[config.mk]
export PLATFORM = asap7
export DESIGN_NAME = rgb2hsv_iter
export DESIGN_NICKNAME = d
export VERILOG_FILES = /design/src/rtl/rgb2hsv_iter.sv
export SDC_FILE = /design/constraint.sdc
export NUM_CORES = 1
export LEC_CHECK = 0
export CORE_ASPECT_RATIO = 1.1
export CORE_MARGIN = 1.2
export CORE_UTILIZATION = 40
export CORNER = TC
export CTS_CLUSTER_DIAMETER = 40
export DETAILED_ROUTE_END_ITERATION = 6
export DONT_BUFFER_PORTS = 1
export PLACE_DENSITY = 0.65
export RECOVER_POWER = 25
export SLEW_MARGIN = 0
export SYNTH_ARGS = -nofsm -noshare
export SYNTH_HDL_FRONTEND = slang
export SYNTH_SLANG_ARGS = --single-unit
[constraint.sdc]
# times in ps, capacitances in fF
create_clock -name wb_clk_i -period 1370 [get_ports wb_clk_i]
set_input_delay 274 -clock wb_clk_i [delete_from_list [all_inputs] [get_ports wb_clk_i]]
set_output_delay 274 -clock wb_clk_i [all_outputs]
set_load 1 [all_outputs]
[src/rtl/rgb2hsv_iter.sv]
// RGB to HSV converter that produces the HSV mixer's input format.
// One restoring divider is shared: saturation is computed first, then the hue fraction.
module rgb2hsv_iter #(
  parameter int DIV_BITS = 16  // dividend width and iterations per division; only 16 is supported
) (
  input  logic        wb_clk_i,
  input  logic        wb_rst_i,
  input  logic        in_valid,
  output logic        in_ready,
  input  logic [23:0] rgb,
  output logic        out_valid,
  input  logic        out_ready,
  output logic [15:0] h,
  output logic [7:0]  s,
  output logic [7:0]  v
);

  localparam int CNT_W = $clog2(DIV_BITS);
  localparam logic [CNT_W-1:0] LAST_ITER = CNT_W'(DIV_BITS - 1);

  typedef enum logic [2:0] {IDLE, PREP, DIV_S, DIV_H, DONE} state_t;

  state_t r_state;
  state_t w_state_nx;

  logic [7:0]          r_r, r_g, r_b;
  logic [7:0]          r_max, r_delta, r_num, r_s_calc;
  logic [2:0]          r_sext;
  logic [DIV_BITS-1:0] r_div_q;    // dividend shifts out the top, quotient shifts in the bottom
  logic [8:0]          r_rem;
  logic [7:0]          r_divisor;
  logic [CNT_W-1:0]    r_cnt;
  logic [15:0]         r_h;
  logic [7:0]          r_s, r_v;
  logic                r_out_valid;

  logic                w_accept, w_load_s, w_step, w_last, w_s_done, w_wb, w_xfer;
  logic [7:0]          w_max, w_min, w_num, w_delta, w_frac;
  logic [2:0]          w_sext;
  logic [DIV_BITS-1:0] w_dividend_s, w_q_nx;
  logic [8:0]          w_rem_sh, w_rem_nx;
  logic                w_ge;

  // State register.
  always_ff @(posedge wb_clk_i or posedge wb_rst_i) begin
    if (wb_rst_i) r_state <= IDLE;
    else          r_state <= w_state_nx;
  end

  assign w_last = (r_cnt == LAST_ITER);

  // Next-state logic.
  always_comb begin
    // NOTE: default first so every path assigns the variable and no latch is inferred.
    w_state_nx = r_state;
    case (r_state)
      IDLE:    if (in_valid) w_state_nx = PREP;
      PREP:    w_state_nx = DIV_S;
      DIV_S:   if (w_last) w_state_nx = DIV_H;
      DIV_H:   if (w_last) w_state_nx = DONE;
      DONE:    if (r_out_valid && out_ready) w_state_nx = IDLE;
      default: w_state_nx = IDLE;
    endcase
  end

  // Output and control strobes.
  always_comb begin
    in_ready = 1'b0;
    w_load_s = 1'b0;
    w_step   = 1'b0;
    w_wb     = 1'b0;
    w_xfer   = 1'b0;
    case (r_state)
      IDLE:    in_ready = 1'b1;
      PREP:    w_load_s = 1'b1;
      DIV_S,
      DIV_H:   w_step   = 1'b1;
      DONE: begin
        w_wb   = !r_out_valid;
        w_xfer = r_out_valid && out_ready;
      end
      default: in_ready = 1'b0;
    endcase
    w_accept = in_ready && in_valid;
    w_s_done = (r_state == DIV_S) && w_last;
  end

  // Max/min, sextant and hue numerator; ties resolve r > g > b.
  always_comb begin
    w_max  = r_b;
    w_sext = 3'd4;
    w_num  = r_r - r_g;
    if (r_r >= r_g && r_r >= r_b) begin
      w_max = r_r;
      if (r_g >= r_b) begin w_sext = 3'd0; w_num = r_g - r_b; end
      else            begin w_sext = 3'd5; w_num = r_r - r_b; end
    end else if (r_g >= r_b) begin
      w_max = r_g;
      if (r_r > r_b)  begin w_sext = 3'd1; w_num = r_g - r_r; end
      else            begin w_sext = 3'd2; w_num = r_b - r_r; end
    end else begin
      if (r_g > r_r)  begin w_sext = 3'd3; w_num = r_b - r_g; end
      else            begin w_sext = 3'd4; w_num = r_r - r_g; end
    end
    w_min = r_r;
    if (r_g < w_min) w_min = r_g;
    if (r_b < w_min) w_min = r_b;
  end

  assign w_delta      = w_max - w_min;
  assign w_dividend_s = {w_delta, 8'h00} - {8'h00, w_delta};

  // One restoring step; a set remainder MSB means the shifted value already exceeds any divisor.
  assign w_rem_sh = {r_rem[7:0], r_div_q[DIV_BITS-1]};
  assign w_ge     = r_rem[8] || (w_rem_sh >= {1'b0, r_divisor});
  assign w_rem_nx = w_ge ? (w_rem_sh - {1'b0, r_divisor}) : w_rem_sh;
  assign w_q_nx   = {r_div_q[DIV_BITS-2:0], w_ge};

  // A hue quotient of 256 only occurs when num == delta; it saturates to 0xFF.
  assign w_frac = (r_div_q[15:8] != 8'h00) ? 8'hFF : r_div_q[7:0];

  // Datapath.
  always_ff @(posedge wb_clk_i or posedge wb_rst_i) begin
    if (wb_rst_i) begin
      r_r         <= '0;
      r_g         <= '0;
      r_b         <= '0;
      r_max       <= '0;
      r_delta     <= '0;
      r_num       <= '0;
      r_sext      <= '0;
      r_s_calc    <= '0;
      r_div_q     <= '0;
      r_rem       <= '0;
      r_divisor   <= '0;
      r_cnt       <= '0;
      r_h         <= '0;
      r_s         <= '0;
      r_v         <= '0;
      r_out_valid <= 1'b0;
    end else begin
      if (w_accept) {r_r, r_g, r_b} <= rgb;

      if (w_load_s) begin
        r_max     <= w_max;
        r_delta   <= w_delta;
        r_num     <= w_num;
        r_sext    <= w_sext;
        r_div_q   <= w_dividend_s;
        r_divisor <= w_max;
        r_rem     <= '0;
        r_cnt     <= '0;
      end else if (w_step) begin
        r_cnt <= r_cnt + 1'b1;
        if (w_s_done) begin
          r_s_calc  <= (r_max == 8'h00) ? 8'h00 : w_q_nx[7:0];
          r_div_q   <= {r_num, 8'h00};
          r_divisor <= r_delta;
          r_rem     <= '0;
        end else begin
          r_div_q <= w_q_nx;
          r_rem   <= w_rem_nx;
        end
      end

      if (w_wb) begin
        r_h         <= (r_delta == 8'h00) ? 16'h0000 : {5'b00000, r_sext, w_frac};
        r_s         <= r_s_calc;
        r_v         <= r_max;
        r_out_valid <= 1'b1;
      end else if (w_xfer) begin
        r_out_valid <= 1'b0;
      end
    end
  end

  assign out_valid = r_out_valid;
  assign h         = r_h;
  assign s         = r_s;
  assign v         = r_v;

endmodule

==> flow_metrics.env <==
export IMPL_place_worst_setup_slack_ps=500
export IMPL_hpwl_um=2500
export IMPL_rr_startpoint="r_r[5]$_DFFE_PP0P_"
export IMPL_synth_comb_area_leader="compound AO/OA/AOI/OAI gates"
export IMPL_maxCapViolCount=1
export IMPL_finalNetCount=1210
export IMPL_wl_m4_um=266
export IMPL_routed_wl_um=3300
export IMPL_drc_errors=0
export IMPL_fin_crit_ps=883
export IMPL_dr_pass1_iters=4
export IMPL_crit_end="r_div_q[9]$_DFFE_PP0P_"
export IMPL_synth_top_area_share_pct=32.3
export IMPL_finalHoldViolCount=0
export IMPL_drtIter0Drc=319
export IMPL_violations="capacitance limit, slew limit"
export IMPL_setup_viol=0
export IMPL_fmax_mhz=1130
export IMPL_rrSetupSlack_ps=487
export IMPL_fin_area_um2=158
export IMPL_r2r_end="r_div_q[9]$_DFFE_PP0P_"
export IMPL_cts_setup_buffers=0
export IMPL_synth_compound_area_share_pct=28.6
export IMPL_hold_ws_ps=55.5
export IMPL_slew_headroom_pct=-92.9
export IMPL_hp_class="reg2reg"
export IMPL_vias=10400
export IMPL_period_share_pct=64.5
export IMPL_grt_max_degree=71
export IMPL_crit_path_start_kind="register"
export IMPL_hold_buffers=0
export IMPL_fp_dieH_um=22.6
export IMPL_arrival_ps=949
export IMPL_port_buffers=0
export IMPL_status="complete, but fails checks"
export IMPL_critPathCaptureType="register"
export IMPL_clkTransAtPathRegs_ps=16
export IMPL_synthAdderAreaFrac_pct=5.39
export IMPL_fin_tns_setup_ps=0
export IMPL_routed_via_density=7.78
export IMPL_cp_max_fo=14
export IMPL_clk_latency_ps=89
export IMPL_ctsResizeCount=0
export IMPL_drv_slew=71
export IMPL_cts_tree="built"
export IMPL_required_ps=1436
export IMPL_path_class="reg2reg"
export IMPL_ios=62
export IMPL_ys_warn_count=1
export IMPL_r2r_cells=18
export IMPL_postSynthCellCount=1099
export IMPL_layout_drive_gt1_share_pct=32.8
export IMPL_synth_seq_cells=127
export IMPL_ant_nets=0
export IMPL_clkSinkCount=127
export IMPL_start_util_pct=40.6
export IMPL_avgRoutedWirePerCell_um=2.48
export IMPL_synth_area_um2=149
export IMPL_die_area_um2=471
export IMPL_synth_xor_area_share_pct=8.74
export IMPL_track_usage_pct=8.50
export IMPL_wl_m3_um=1710
export IMPL_numCtsBuffers=17
export IMPL_row_count=74
export IMPL_overflow=0
export IMPL_antenna_cells=0
export IMPL_rsz0062_at_grt="no"
export IMPL_tightest_slew_ps=617
export IMPL_clk_path_buf_depth=2
export IMPL_dpl_cell_area_um2=152
export IMPL_gp_congestion=0.593
export IMPL_ctsHtreeMaxLevel=4
export IMPL_netlist_cell_type_count=57
export IMPL_crit_start="r_r[5]$_DFFE_PP0P_"
export IMPL_syn2layout_area_growth_pct=5.87
export IMPL_seq_area_frac_synth_pct=32.3
export IMPL_wl_m2_um=1230
export IMPL_synth_largest_area_cell="DFFASRHQNx1"
export IMPL_postSynthAreaPerCell_um2=0.136
export IMPL_core_area_um2=367
export IMPL_grt_pass1_wl_um=5120
export IMPL_synthTopCellsByArea="DFFASRHQNx1 (32%), AO21x1 (7.0%), XNOR2x2 (6.9%), OA21x2 (6.0%), NAND2x1 (4.8%)"
export IMPL_setup_slack_ps=487
export IMPL_grt_pass1_vias=9190
export IMPL_synth_simple_area_share_pct=17.2
export IMPL_dieWidth_um=20.8
export IMPL_fin_worst_skew_ps=8.62
export IMPL_cts_root_buf="BUFx4"
area by class of cell:
type | count | area, µm²
Tie cell | 132 | 5.77
Multi-Input combinational cell | 793 | 89.3
Timing Repair Buffer | 5 | 0.437
Tap cell | 148 | 4.32
Sequential cell | 127 | 48.1
Fill cell | 1811 | 209
Inverter | 95 | 4.32
Clock inverter | 12 | 1.68
Clock buffer | 20 | 3.82
cells by family (layout without fill, tap and decap cells):
logic type | Yosys count | in the layout
adder cells (fa/ha/maj) | 55 | 55
XOR/XNOR | 81 | 81
flip-flops | 127 | 127
buffers and inverters | 177 | 132
AO/OA/AOI/OAI | 376 | 376
AND/OR/NAND/NOR | 281 | 281
other | 2 | 132
Yosys cell counts, drive strengths merged:
cell	number
AND2	61
AND3	33
AND4	8
AND5	2
AO21	122
AO211	5
AO22	5
AO221	9
AO222	1
AO31	3
AO32	5
AOI21	40
AOI211	8
AOI22	10
AOI221	3
BUF	82
DFFASRHQN	127
FA	11
INV	95
MAJ	44
NAND2	81
NAND3	2
NOR2	22
NOR3	5
OA21	88
OA211	29
OA22	1
OA221	1
OA222	1
OA31	3
OAI21	19
OAI22	23
OR2	18
OR3	39
OR4	7
OR5	3
TIEHI	1
TIELO	1
XNOR2	66
XOR2	15
cells in the final DEF, fill, tap and decap left out, drive strengths merged, types with 10 or more instances in the layout:
cell	instances
NOR2	22
AOI22	10
MAJ	44
OR2	18
DFFASRHQN	127
TIEHI	127
INV	105
AND3	33
AOI21	40
OAI22	23
XOR2	15
OA21	88
XNOR2	66
FA	11
OAI21	19
BUF	25
OR3	39
AO21	122
NAND2	81
AND2	61
OA211	29
worst min path at each step:
stage	start	endpoint	slack [ps]	depth (start not counted)
final	r_sext[0]$_DFFE_PP0P_	h[8]$_DFFE_PP0P_	56	1
after floorplan	r_num[0]$_DFFE_PP0P_	r_num[0]$_DFFE_PP0P_	55	1
after global routing	r_sext[0]$_DFFE_PP0P_	h[8]$_DFFE_PP0P_	55	1
after detailed placement	h[10]$_DFFE_PP0P_	h[10]$_DFFE_PP0P_	58	1
after global placement	h[10]$_DFFE_PP0P_	h[10]$_DFFE_PP0P_	58	1
after CTS	r_sext[0]$_DFFE_PP0P_	h[8]$_DFFE_PP0P_	56	1
layer usage:
layer	global-route usage, %	part of all wire (%)	vias to the layer above
M7	0	0.091	-
M6	0	0	2
M5	2.11	2.8	2
M4	2.25	8.1	73
M3	18.0	52	588
M2	18.9	37	5910
M1	-	-	3788
sequential cells by signal, summed over array words and instances (netlist names):
name       cells
r_div_q       16
h             11
r_rem          9
r_b            8
r_delta        8
r_divisor      8
r_g            8
r_max          8
r_num          8
r_r            8
r_s_calc       8
s              8
v              8
r_cnt          4
r_sext         3
r_state        3
out_valid      1
worst max-delay path, stage by stage, from the launching register on:
cell and delay, ps:
DFFASRHQNx1 117, INVx1 61, NAND2x1 31, AO32x1 80
NOR2x2 50, OA21x2 39, OA222x2 47, INVx1 35
OR3x1 24, AND3x1 29, INVx1 16, FAx1 33
XNOR2x2 44, XNOR2x2 33, NAND2x1 27, OR5x2 66
AOI211x1 47, AND4x1 42, OA31x2 30
stage by stage:
stage,instances,util (%)
6_report,1332,43.0
5_1_grt,1332,43.0
2_1_floorplan,1229,-
3_5_place_dp,1300,41.5
3_3_place_gp,1300,41.5
4_1_cts,1332,43.0
Power is not shown: default switching activity piles up to over one toggle a cycle in this logic, so the estimate is an artifact.
